## src/rtl/ring_pkg.sv

```systemverilog
// Shared types and widths for the ring-counter decoder.
package ring_pkg;

    localparam int RING_W    = 4;
    localparam int ERR_CNT_W = 8;

    typedef enum logic [1:0] {
        SEARCH = 2'd0,
        TRACK  = 2'd1,
        LOCKED = 2'd2
    } ring_state_e;

    // Next code a healthy ring counter should present after 'prev'.
    function automatic logic [RING_W-1:0] ring_next(input logic [RING_W-1:0] prev);
        return {prev[RING_W-2:0], prev[RING_W-1]};
    endfunction

endpackage

```

## src/rtl/ring_onehot_enc.sv

```systemverilog
// Combinational legality check (exactly one bit set) and binary encode of the set bit.
module ring_onehot_enc
    import ring_pkg::*;
(
    input  logic [RING_W-1:0] ring_in,
    output logic              legal,
    output logic [1:0]        idx
);

    always_comb begin
        legal = 1'b1;
        idx   = 2'd0;
        case (ring_in)
            4'b0001: idx = 2'd0;
            4'b0010: idx = 2'd1;
            4'b0100: idx = 2'd2;
            4'b1000: idx = 2'd3;
            default: legal = 1'b0;
        endcase
    end

endmodule

```

## src/rtl/ring_decoder4bit.sv

```systemverilog
// Ring-counter sequence monitor: tracks a rotating one-hot code, declares lock
// after LOCK_CNT correct steps and pulses/counts sequence faults while locked.
module ring_decoder4bit
    import ring_pkg::*;
#(
    parameter int LOCK_CNT = 4
) (
    input  logic                 clk,
    input  logic                 reset,
    input  logic [RING_W-1:0]    ring_in,
    input  logic                 sample_en,
    output logic [1:0]           index,
    output logic                 onehot_ok,
    output logic                 locked,
    output logic                 step_err,
    output logic [ERR_CNT_W-1:0] err_count
);

    localparam logic [3:0]           LOCK_TGT = 4'(LOCK_CNT);
    localparam logic [ERR_CNT_W-1:0] ERR_MAX  = '1;

    logic              legal;
    logic [1:0]        enc_idx;

    ring_state_e       state_q, state_d;
    logic [3:0]        good_cnt_q, good_cnt_d;
    logic [RING_W-1:0] ref_q, ref_d;
    logic              fault;

    logic [1:0]           index_q, index_d;
    logic                 onehot_ok_q, onehot_ok_d;
    logic                 locked_q, locked_d;
    logic                 step_err_q, step_err_d;
    logic [ERR_CNT_W-1:0] err_count_q, err_count_d;

    ring_onehot_enc u_enc (
        .ring_in (ring_in),
        .legal   (legal),
        .idx     (enc_idx)
    );

    always_comb begin
        state_d    = state_q;
        good_cnt_d = good_cnt_q;
        ref_d      = ref_q;
        fault      = 1'b0;
        if (sample_en) begin
            case (state_q)
                SEARCH: begin
                    if (legal) begin
                        state_d    = TRACK;
                        good_cnt_d = 4'd0;
                        ref_d      = ring_in;
                    end
                end
                TRACK: begin
                    if (!legal) begin
                        state_d    = SEARCH;
                        good_cnt_d = 4'd0;
                    end else if (ring_in == ring_next(ref_q)) begin
                        good_cnt_d = good_cnt_q + 4'd1;
                        ref_d      = ring_in;
                        if (good_cnt_q + 4'd1 == LOCK_TGT)
                            state_d = LOCKED;
                    end else begin
                        // Unexpected but legal: restart the count from this code.
                        good_cnt_d = 4'd0;
                        ref_d      = ring_in;
                    end
                end
                LOCKED: begin
                    if (!legal) begin
                        fault      = 1'b1;
                        state_d    = SEARCH;
                        good_cnt_d = 4'd0;
                    end else if (ring_in == ring_next(ref_q)) begin
                        ref_d = ring_in;
                    end else begin
                        fault      = 1'b1;
                        state_d    = TRACK;
                        good_cnt_d = 4'd0;
                        ref_d      = ring_in;
                    end
                end
                default: begin
                    state_d    = SEARCH;
                    good_cnt_d = 4'd0;
                end
            endcase
        end
    end

    always_ff @(posedge clk or posedge reset) begin
        if (reset) begin
            state_q    <= SEARCH;
            good_cnt_q <= 4'd0;
            ref_q      <= '0;
        end else begin
            state_q    <= state_d;
            good_cnt_q <= good_cnt_d;
            ref_q      <= ref_d;
        end
    end

    // step_err is a true one-cycle pulse; the other outputs hold when not sampling.
    always_comb begin
        index_d     = (sample_en && legal) ? enc_idx : index_q;
        onehot_ok_d = sample_en ? legal : onehot_ok_q;
        locked_d    = (state_d == LOCKED);
        step_err_d  = fault;
    end

    always_ff @(posedge clk or posedge reset) begin
        if (reset) begin
            index_q     <= 2'd0;
            onehot_ok_q <= 1'b0;
            locked_q    <= 1'b0;
            step_err_q  <= 1'b0;
        end else begin
            index_q     <= index_d;
            onehot_ok_q <= onehot_ok_d;
            locked_q    <= locked_d;
            step_err_q  <= step_err_d;
        end
    end

    always_comb begin
        err_count_d = err_count_q;
        if (fault && err_count_q != ERR_MAX)
            err_count_d = err_count_q + 1'b1;
    end

    always_ff @(posedge clk or posedge reset) begin
        if (reset)
            err_count_q <= '0;
        else
            err_count_q <= err_count_d;
    end

    assign index     = index_q;
    assign onehot_ok = onehot_ok_q;
    assign locked    = locked_q;
    assign step_err  = step_err_q;
    assign err_count = err_count_q;

endmodule

```

## config.mk

```make
export PLATFORM = asap7
export DESIGN_NAME = ring_decoder4bit
export DESIGN_NICKNAME = d
export VERILOG_FILES = /design/src/rtl/ring_pkg.sv /design/src/rtl/ring_onehot_enc.sv /design/src/rtl/ring_decoder4bit.sv
export SDC_FILE = /design/constraint.sdc
export NUM_CORES = 1
export LEC_CHECK = 0
export BUFFER_PORTS_ARGS = -buffer_cell BUFx3_ASAP7_75t_R
export CAP_MARGIN = 0
export CORE_MARGIN = 1.2
export CORE_UTILIZATION = 54
export CORNER = TC
export CTS_BUF_LIST = BUFx4_ASAP7_75t_R
export DETAILED_ROUTE_END_ITERATION = 8
export MAX_ROUTING_LAYER = M5
export PLACE_DENSITY = 0.79
export SLEW_MARGIN = 20
export SYNTH_ARGS = -nofsm -noshare
export SYNTH_HDL_FRONTEND = slang
export SYNTH_SLANG_ARGS = --single-unit
export TNS_END_PERCENT = 100
```

## constraint.sdc

```tcl
# times in ps, capacitances in fF
create_clock -name clk -period 270 [get_ports clk]
set_input_delay 13.5 -clock clk [delete_from_list [all_inputs] [get_ports clk]]
set_output_delay 13.5 -clock clk [all_outputs]
set_load 1 [all_outputs]
```

==> flow_summary.yaml, run 1 <==
yosys:
  yosys_warnings: 1
  synthArstFlopShare_pct: 100
  synth.distinct_cells: 32
  ys.flop_type: "DFFASRHQNx1"
  ys_seq_area_share_pct: 39.2
  syn_area_um2: 22.3
  avgSynthCellArea_um2: 0.140
  synth_cells: 159
  yosys_register_bits: 23
setup_path:
  critical_path.startpoint: "ref_q[3]"
  path_max_fanout: 10
  cp.required_ps: 306
  path_common_cell: "XNOR2x1"
  slowest_delay_ps: 73
  critPathArrivalTime_ps: 301
  crit_type: "flop to flop"
  start_kind: "flop"
  cp_top_family: "flip-flops"
  cp_num_buf_inv: 1
  crit_path_top_delay_cell: "DFFASRHQNx1"
  rr_startpoint: "ref_q[3]"
  worstSetupEndpointType: "flop"
  cp_cell_sequence: "BUFx3, XNOR2x1, OR4x1, AO31x2, AND4x1, XNOR2x1"
clocking:
  cts_max_level: 1
  cts.sinks: 23
  cts_buffer_depth: 2
  cts_resized: 0
  cts_inserted_buffers: 3
  path_clk_slew_ps: 26
  cts_root_buffer: "BUFx4"
  insertion_delay_ps: 53
  cts_tree: "built"
sta:
  finalHoldViolCount: 1
  fin_crit_sh_pct: 98.1
  fin_skew_ps: 2.81
  fin_setup_tns_ps: 0
  relSlewSlack_pct: 40.1
  slew_violations: 0
  hold_ws_ps: -0.0610
  period_minus_slack_ps: 265
  fmax_ghz: 3.77
  tightest_slew_ps: 192
  setup_violations: 0
drt:
  drt_iter0_drc: 19
  num_vias: 1584
  drt-total-wl_um: 371
  ant_nets: 0
  drc: 0
  viasPerCell: 6.14
  wl_per_cell_um: 1.44
  firstDrtPassIters: 3
final_layout:
  layout_commonest_cell: "INVx1"
  layout-drive-gt1-share_pct: 33.0
  num-nets-final: 220
  n_antenna_cell: 0
  most-common-layout-cells: "INVx1 (28), BUFx3 (27), DFFASRHQNx1 (23), TIEHIx1 (23), XNOR2x1 (10)"
  syn_to_final_growth_pct: 21.4
global_routing:
  overflow: 0
  grt_pass1_wl_um: 640
  grt_pass1_vias: 1495
  grtUsageTotal_pct: 8.08
  grt_start_max_net_pins: 24
place:
  dpl.hpwl_um: 290
  numPortBuffers: 19
  routabilityCongestion: 0.571
floorplan:
  die_h_um: 8.82
  pin_count: 20
  die_w_um: 8.82
  start_util_pct: 56.3
  row_count: 23
  core_area_um2: 39.6
  die_area_um2: 77.8
power_and_ir_drop:
  p_leak_nw: 22.6
  powerDensity_nw_per_um2: 7560
  p_sw_uw: 66.6
  p_sw_share_pct: 32.6
  ir_drop_uv: 3110
  comb_power_share_pct: 27.1
  p_seq_share_pct: 46.2
  p_clk_share_pct: 26.7
  p_int_uw: 138
run:
  maxCapViolations: 0
status:
  violations: "hold timing"
  status: "finished with violations"
worst_hold_path:
  hp-class: "input port to asynchronous set/reset pin"
-- layer usage --
layer	global-route usage, %	vias to the layer above	wire, um	part of all wire [%]
M1	-	598	-	-
M6	-	0	0	0
M5	2.32	0	16	4.3
M2	13.4	882	129	35
M4	1.22	19	31	8.4
M3	13.2	85	193	52
M7	-	-	0	0
-- power groups by stage --
stage          registers [mW]  clock network [mW]  logic [mW]
3_5_place_dp           0.0973                   0      0.0515
2_1_floorplan          0.0963                   0      0.0463
3_3_place_gp           0.0968                   0      0.0508
4_1_cts                0.0947              0.0560      0.0533
6_report               0.0944              0.0545      0.0554
5_1_grt                0.0949              0.0585      0.0581
-- cells by family after synthesis --
family	synth area share (%)
AOI/OAI and AO/OA	18.1
DFF	39.2
other	0.196
and+or+nand+nor	22.2
buffers and inverters	8.78
xor gates and xnor gates	11.6
-- registers in the layout (all words and copies together) (netlist names) --
register    cells
err_count       8
good_cnt_q      4
ref_q           4
index           2
state_q         2
locked          1
onehot_ok       1
step_err        1
-- layout make-up --
class | count | area [um^2]
Clock inverter | 1 | 0.0875
Fill cell | 213 | 12.5
Multi-Input combinational cell | 101 | 11.5
Tap cell | 46 | 1.34
Inverter | 28 | 1.22
Sequential cell | 23 | 8.72
Clock buffer | 3 | 0.306
Tie cell | 23 | 1.01
Timing Repair Buffer | 33 | 2.80
-- repair_timing --
item                                   CTS  global route
hold buffers                             6             0
setup buffers                            0             1
setup endpoints to repair                0             1
endpoints found under the hold margin    8             0
-- cell usage after synthesis, drive strengths merged, types with 3 or more instances --
cell        n  area (um^2)
NAND2       7        0.612
OR2         5        0.437
XNOR2      11         1.91
AND2        7        0.612
OR3         4        0.350
AND3        8        0.700
AO21        8        0.700
OR4         6        0.612
AND4        8        0.816
DFFASRHQN  23         8.72
OAI21       3        0.350
OA21        7        0.714
XOR2        4        0.671
NOR2        6        0.525
OA211       4        0.467
INV        28         1.22
BUF         6        0.729
-- through the flow --
step	power, mW	utilization [%]	instance area [um^2]	setup WS (ps)	cells
after floorplan	0.143	-	23.2	4.70	181
after global placement	0.148	66.0	26.1	10.3	247
after detailed placement	0.149	66.0	26.1	5.91	247
after CTS	0.204	68.1	26.9	4.74	257
after global routing	0.212	68.3	27.0	-0.281	258
final	0.204	68.3	27.0	5.07	258
-- worst paths after layout --
kind | to | slack [ps] | cells past startpoint
worst min register to register | err_count[4] | 61 | 1
worst max register to register | err_count[5] | 5 | 6
worst max-delay path | err_count[5] | 5 | 6
max in group asynchronous | index[0] | 235 | 2
min in group clk | ref_q[0] | 7 | 3
worst min-delay path | err_count[5] | -0.06 | 2
Note: power is estimated with default switching activity, not from simulation.
==> run 2: changes to the inputs <==
Settings changed: CORE_MARGIN 1.2 to 1, PLACE_DENSITY 0.79 to 0.8, SYNTH_HIERARCHICAL set to 1, SYNTH_MINIMUM_KEEP_SIZE set to 0.
==> run 2 against run 1 <==
The run still ends with hold timing unresolved. Non-clock buffer count is 4 lower. Wire length is 8.6% lower. Worst setup slack better by 1.5 ps. First-iteration DRC count is 68% higher. Critical endpoint is now good_cnt_q[3].
==> flow_summary.yaml, run 2 <==
status:
  status: "finished with violations"
  violations: "hold timing"
yosys:
  post-synth-top-count-cell: "DFFASRHQNx1"
  ys_seq_area_share_pct: 43.2
  yosys_warnings: 33
  yosys_register_bits: 23
  synth.distinct_cells: 35
  synth_top_area_share_pct: 43.2
  synth_cells: 135
  synthArstFlopShare_pct: 100
  synth.largest_area_cell: "DFFASRHQNx1"
  ys.flop_type: "DFFASRHQNx1"
  syn_area_um2: 20.2
  avgSynthCellArea_um2: 0.150
  synth.top_cells.by_area: "DFFASRHQNx1 (43%), INVx1 (4.5%), OA21x2 (4.0%)"
  synth_common_cells: "DFFASRHQNx1 (23), INVx1 (21), NAND2x1 (9), NOR2x1 (8), OA21x2 (8)"
power_and_ir_drop:
  comb_power_share_pct: 31.7
  p_sw_share_pct: 34.1
  powerDensity_nw_per_um2: 8840
  p_seq_share_pct: 43.2
  ir_drop_uv: 3290
  p_sw_uw: 74.9
  p_leak_nw: 16.6
  p_int_uw: 145
  p_clk_share_pct: 25.0
drt:
  dr_wl_m4_um: 22
  viasPerCell: 5.98
  firstDrtPassIters: 2
  wl_m2_um: 127
  wl_per_cell_um: 1.47
  num_vias: 1375
  drt_iter0_drc: 32
  drc: 0
  drt-total-wl_um: 339
  wl_m3_um: 175
  ant_nets: 0
floorplan:
  row_count: 22
  die_h_um: 8.12
  start_util_pct: 56.2
  pin_count: 20
  die_area_um2: 65.9
  core_area_um2: 35.9
  die_w_um: 8.12
sta:
  slew_violations: 0
  rsz0062_at_grt: "no"
  setup_violations: 0
  fin_crit_sh_pct: 97.5
  relSlewSlack_pct: 42.4
  fmax_ghz: 3.80
  fin_setup_tns_ps: 0
  period_minus_slack_ps: 263
  finalHoldViolCount: 14
  tightest_slew_ps: 184
  hold_ws_ps: -1.75
  fin_skew_ps: 3.41
global_routing:
  grt_pass1_wl_um: 590
  grt_start_max_net_pins: 24
  grt_pass1_vias: 1329
  grtUsageTotal_pct: 9.15
  overflow: 0
setup_path:
  crit_type: "flop to flop"
  critPathArrivalTime_ps: 301
  r2r_setup_slack_ps: 7
  r2r_cells: 4
  worstSetupEndpointType: "flop"
  slowest_delay_ps: 69
  rr_startpoint: "ref_q[0]"
  crit_path_top_delay_cell: "DFFASRHQNx1"
  start_kind: "flop"
  cp.required_ps: 307
  path_max_fanout: 13
  cp_cell_sequence: "XOR2x2, AND5x2, AND3x2, AO221x2"
  rr_endpoint: "good_cnt_q[3]"
final_layout:
  syn_to_final_growth_pct: 23.0
  n_fill_cell: 185
  layout-drive-gt1-share_pct: 34.4
  register_area_um2: 8.72
  multiInputGateArea_um2: 10.0
  layout_commonest_cell: "BUFx3"
  most-common-layout-cells: "BUFx3 (25), DFFASRHQNx1 (23), TIEHIx1 (23)"
  fin_util_pct: 69.2
  n_antenna_cell: 0
  num-nets-final: 194
  largest_reg_flops: 8
clocking:
  cts_buffer_depth: 2
  insertion_delay_ps: 54
  cts.sinks: 23
  cts_inserted_buffers: 3
  post-cts-setup-buffers: 0
  cts_root_buffer: "BUFx4"
  cts_resized: 0
  path_clk_slew_ps: 27
  cts_max_level: 1
  cts_tree: "built"
worst_hold_path:
  hp-class: "input port to asynchronous set/reset pin"
run:
  maxCapViolations: 0
place:
  routabilityCongestion: 0.537
  dpl.hpwl_um: 259
  numPortBuffers: 19
==> run 2: cell types whose count changed in the layout (fill, tap and decap cells not counted), moves of 3 or more <==
cell / before / now
AND3x1: 8 / 4
AND4x1: 8 / 3
AO21x1: 8 / 5
INVx1: 28 / 21
NOR3x1: 0 / 4
OA211x2: 4 / 0
OR2x2: 5 / 0
OR4x2: 0 / 3
XNOR2x1: 10 / 4
==> run 2: worst max path at each step <==
| stage | startpoint | to | slack [ps] | cells past startpoint |
|---|---|---|---|---|
| final | ref_q[0] | good_cnt_q[3] | 7 | 4 |
| after global routing | ref_q[0] | good_cnt_q[1] | 3 | 4 |
| after CTS | ref_q[0] | good_cnt_q[3] | 10 | 4 |
| after detailed placement | ref_q[2] | good_cnt_q[3] | 15 | 4 |
| after global placement | ref_q[0] | good_cnt_q[1] | 19 | 4 |
| after floorplan | state_q[0] | err_count[5] | 17 | 4 |
==> run 2: power by group through the flow <==
stage / Clock (mW) / Combinational (mW) / Sequential, mW
floorplan: 0 / 0.0487 / 0.0982
global placement: 0 / 0.0673 / 0.0970
detailed placement: 0 / 0.0683 / 0.0974
CTS: 0.0556 / 0.0698 / 0.0951
global route: 0.0584 / 0.0732 / 0.0957
finish: 0.0550 / 0.0697 / 0.0950
==> run 2: final cells by class <==
| cell class | instances | share of cell area (%) |
|---|---|---|
| Sequential cell | 23 | 35.1 |
| Tap cell | 44 | 5.16 |
| Timing Repair Buffer | 29 | 9.98 |
| Multi-Input combinational cell | 86 | 40.4 |
| Clock inverter | 1 | 0.352 |
| Inverter | 21 | 3.70 |
| Clock buffer | 3 | 1.23 |
| Tie cell | 23 | 4.05 |
==> run 2: what timing repair did <==
action                                 4_1_cts  5_1_grt
endpoints found under the hold margin        5        0
hold buffers                                 4        0
setup endpoints to repair                    0        0
==> run 2: kinds of logic after synthesis <==
group / count (synthesis) / share of synthesized area [%]
AND/OR/NAND/NOR: 50 / 25.8
buffers and inverters: 25 / 6.86
AO/OA/AOI/OAI: 24 / 14.0
flip-flops: 23 / 43.2
XOR/XNOR: 12 / 9.96
other: 1 / 0.217
==> run 2: metal layers <==
layer,track usage (%),vias up,share of wire [%]
M1,-,530,-
M2,14.5,769,37
M3,14.7,59,52
M4,2.06,17,6.5
M5,3.01,0,3.8
M6,-,0,0
M7,-,-,0
==> run 2: through the flow <==
| stage | instances | power (mW) | setup slack (ps) | instance area, um^2 |
|---|---|---|---|---|
| floorplan | 157 | 0.147 | 16.8 | 21.2 |
| global placement | 222 | 0.164 | 19.3 | 24.2 |
| detailed placement | 222 | 0.166 | 14.7 | 24.2 |
| CTS | 230 | 0.221 | 10.0 | 24.8 |
| global route | 230 | 0.227 | 3.25 | 24.8 |
| finish | 230 | 0.220 | 6.62 | 24.8 |
==> run 2: worst max-delay path, delay by kind of cell (launching register included) <==
family                    cells  cell delay (ps)
and+or+nand+nor               2              101
DFF                           1               69
xor gates and xnor gates      1               41
AOI/OAI and AO/OA             1               30
==> run 3: changes to the inputs <==
Settings changed: HOLD_SLACK_MARGIN set to 15.0.
==> run 3 against run 2 <==
Clock skew shrank 0.36 ps. Global-route usage grew 0.16 points. Sequential power is essentially flat. Critical path type unchanged. Critical path depth is the same. Clock power is essentially flat. Sequential cell count is the same. The flow now finishes without violations. Cell area grew 1.8%.
==> flow_summary.yaml, run 3 (same netlist as run 2, synthesis figures left out) <==
clocking:
  ctsHoldBuffers: 10
  cts_root_buffer: "BUFx4"
  insertion_delay_ps: 54
  cts_tree: "built"
  cts_inserted_buffers: 3
  cts_buffer_depth: 2
  cts_max_level: 1
  post-cts-setup-buffers: 0
  path_clk_slew_ps: 27
  cts_resized: 0
  cts.sinks: 23
floorplan:
  start_util_pct: 56.2
  die_area_um2: 65.9
  pin_count: 20
  row_count: 22
  die_w_um: 8.12
  core_area_um2: 35.9
  die_h_um: 8.12
sta:
  fin_skew_ps: 3.05
  tightest_slew_ps: 188
  finalHoldViolCount: 0
  slew_violations: 0
  rsz0062_at_grt: "no"
  hold_ws_ps: 15.7
  period_minus_slack_ps: 262
  fin_crit_sh_pct: 97.0
  fin_setup_tns_ps: 0
  relSlewSlack_pct: 41.2
  fmax_ghz: 3.82
  setup_violations: 0
  timing.final.ws_setup_ps: 8.17
setup_path:
  cp_num_buf_inv: 0
  critPathArrivalTime_ps: 299
  cp_top_family: "simple AND/OR/NAND/NOR gates"
  start_kind: "flop"
  crit_type: "flop to flop"
  slowest_delay_ps: 69
  worstSetupEndpointType: "flop"
  rr_startpoint: "ref_q[0]"
  rr_endpoint: "good_cnt_q[3]"
  path_max_fanout: 13
  crit_path_top_delay_cell: "DFFASRHQNx1"
  cp_cell_sequence: "XOR2x2, AND5x2, AND3x2, AO221x2"
  r2r_cells: 4
  cp.required_ps: 308
  r2r_setup_slack_ps: 8
power_and_ir_drop:
  p_sw_share_pct: 34.1
  p_clk_share_pct: 24.9
  p_seq_share_pct: 43.0
  p_int_uw: 146
  p_sw_uw: 75.6
  ir_drop_uv: 3470
  p_leak_nw: 17.0
  powerDensity_nw_per_um2: 8760
  comb_power_share_pct: 32.1
final_layout:
  fin_util_pct: 70.4
  most-common-layout-cells: "BUFx3 (25), DFFASRHQNx1 (23), TIEHIx1 (23)"
  syn_to_final_growth_pct: 25.2
  layout-drive-gt1-share_pct: 36.5
  num-nets-final: 200
  fin_cells: 236
  n_antenna_cell: 0
  n_fill_cell: 183
  largest_reg_flops: 8
  layout_commonest_cell: "BUFx3"
global_routing:
  overflow: 0
  grt_start_max_net_pins: 24
  grt_pass1_vias: 1337
  grt_pass1_wl_um: 602
  grtUsageTotal_pct: 9.31
place:
  dpl.hpwl_um: 259
  dp_slack_ps: 14.7
  numPortBuffers: 19
  routabilityCongestion: 0.537
  placed_cells: 222
drt:
  drt-total-wl_um: 350
  wl_per_cell_um: 1.48
  viasPerCell: 5.92
  drc: 0
  ant_nets: 0
  num_vias: 1396
  firstDrtPassIters: 2
  drt_iter0_drc: 35
status:
  status: "finished clean"
worst_hold_path:
  hp-class: "input port to asynchronous set/reset pin"
run:
  maxCapViolations: 0
## run 3: changes by cell type in the layout (fill, tap and decap cells not counted)
cell,previous run,this run
BUFx2,4,10
## run 3: layout make-up
type,count,area (um^2),share of cell area (%)
sequential,23,8.72,34.5
inverter,21,0.919,3.63
tap,44,1.28,5.07
clock inverter,1,0.0875,0.346
tie,23,1.01,3.98
multi-input combinational,86,10.0,39.7
clock buffer,3,0.306,1.21
timing repair buffer,35,2.92,11.5
## run 3: power groups by stage
stage               sequential [mW]  clock (mW)  combinational (mW)
floorplan                    0.0982           0              0.0487
global placement             0.0970           0              0.0673
detailed placement           0.0974           0              0.0683
CTS                          0.0951      0.0556              0.0713
global route                 0.0958      0.0583              0.0747
finish                       0.0951      0.0551              0.0712
## run 3: routing by layer
metal,vias to the layer above,global-route usage [%],wire (um)
M7,-,-,0
M6,0,-,0
M5,0,3.15,13
M4,15,1.94,20
M3,60,14.7,182
M2,780,15.1,134
M1,541,-,-
## run 3: worst max-delay path by stage
stage | slack (ps) | startpoint | cells past startpoint | endpoint
after detailed placement | 15 | ref_q[2] | 4 | good_cnt_q[3]
after global routing | 4 | ref_q[0] | 4 | good_cnt_q[3]
after floorplan | 17 | state_q[0] | 4 | err_count[5]
final | 8 | ref_q[0] | 4 | good_cnt_q[3]
after global placement | 19 | ref_q[0] | 4 | good_cnt_q[1]
after CTS | 10 | ref_q[0] | 4 | good_cnt_q[3]
## run 3: tightest hold or removal path, cell delays in order
cell,delay (ps)
BUFx2,15
BUFx3,16
INVx1,71
## run 3: metrics by stage
stage	cell area, um^2	total power, mW
4_1_cts	25.3	0.222
5_1_grt	25.3	0.229
2_1_floorplan	21.2	0.147
3_5_place_dp	24.2	0.166
3_3_place_gp	24.2	0.164
6_report	25.3	0.221
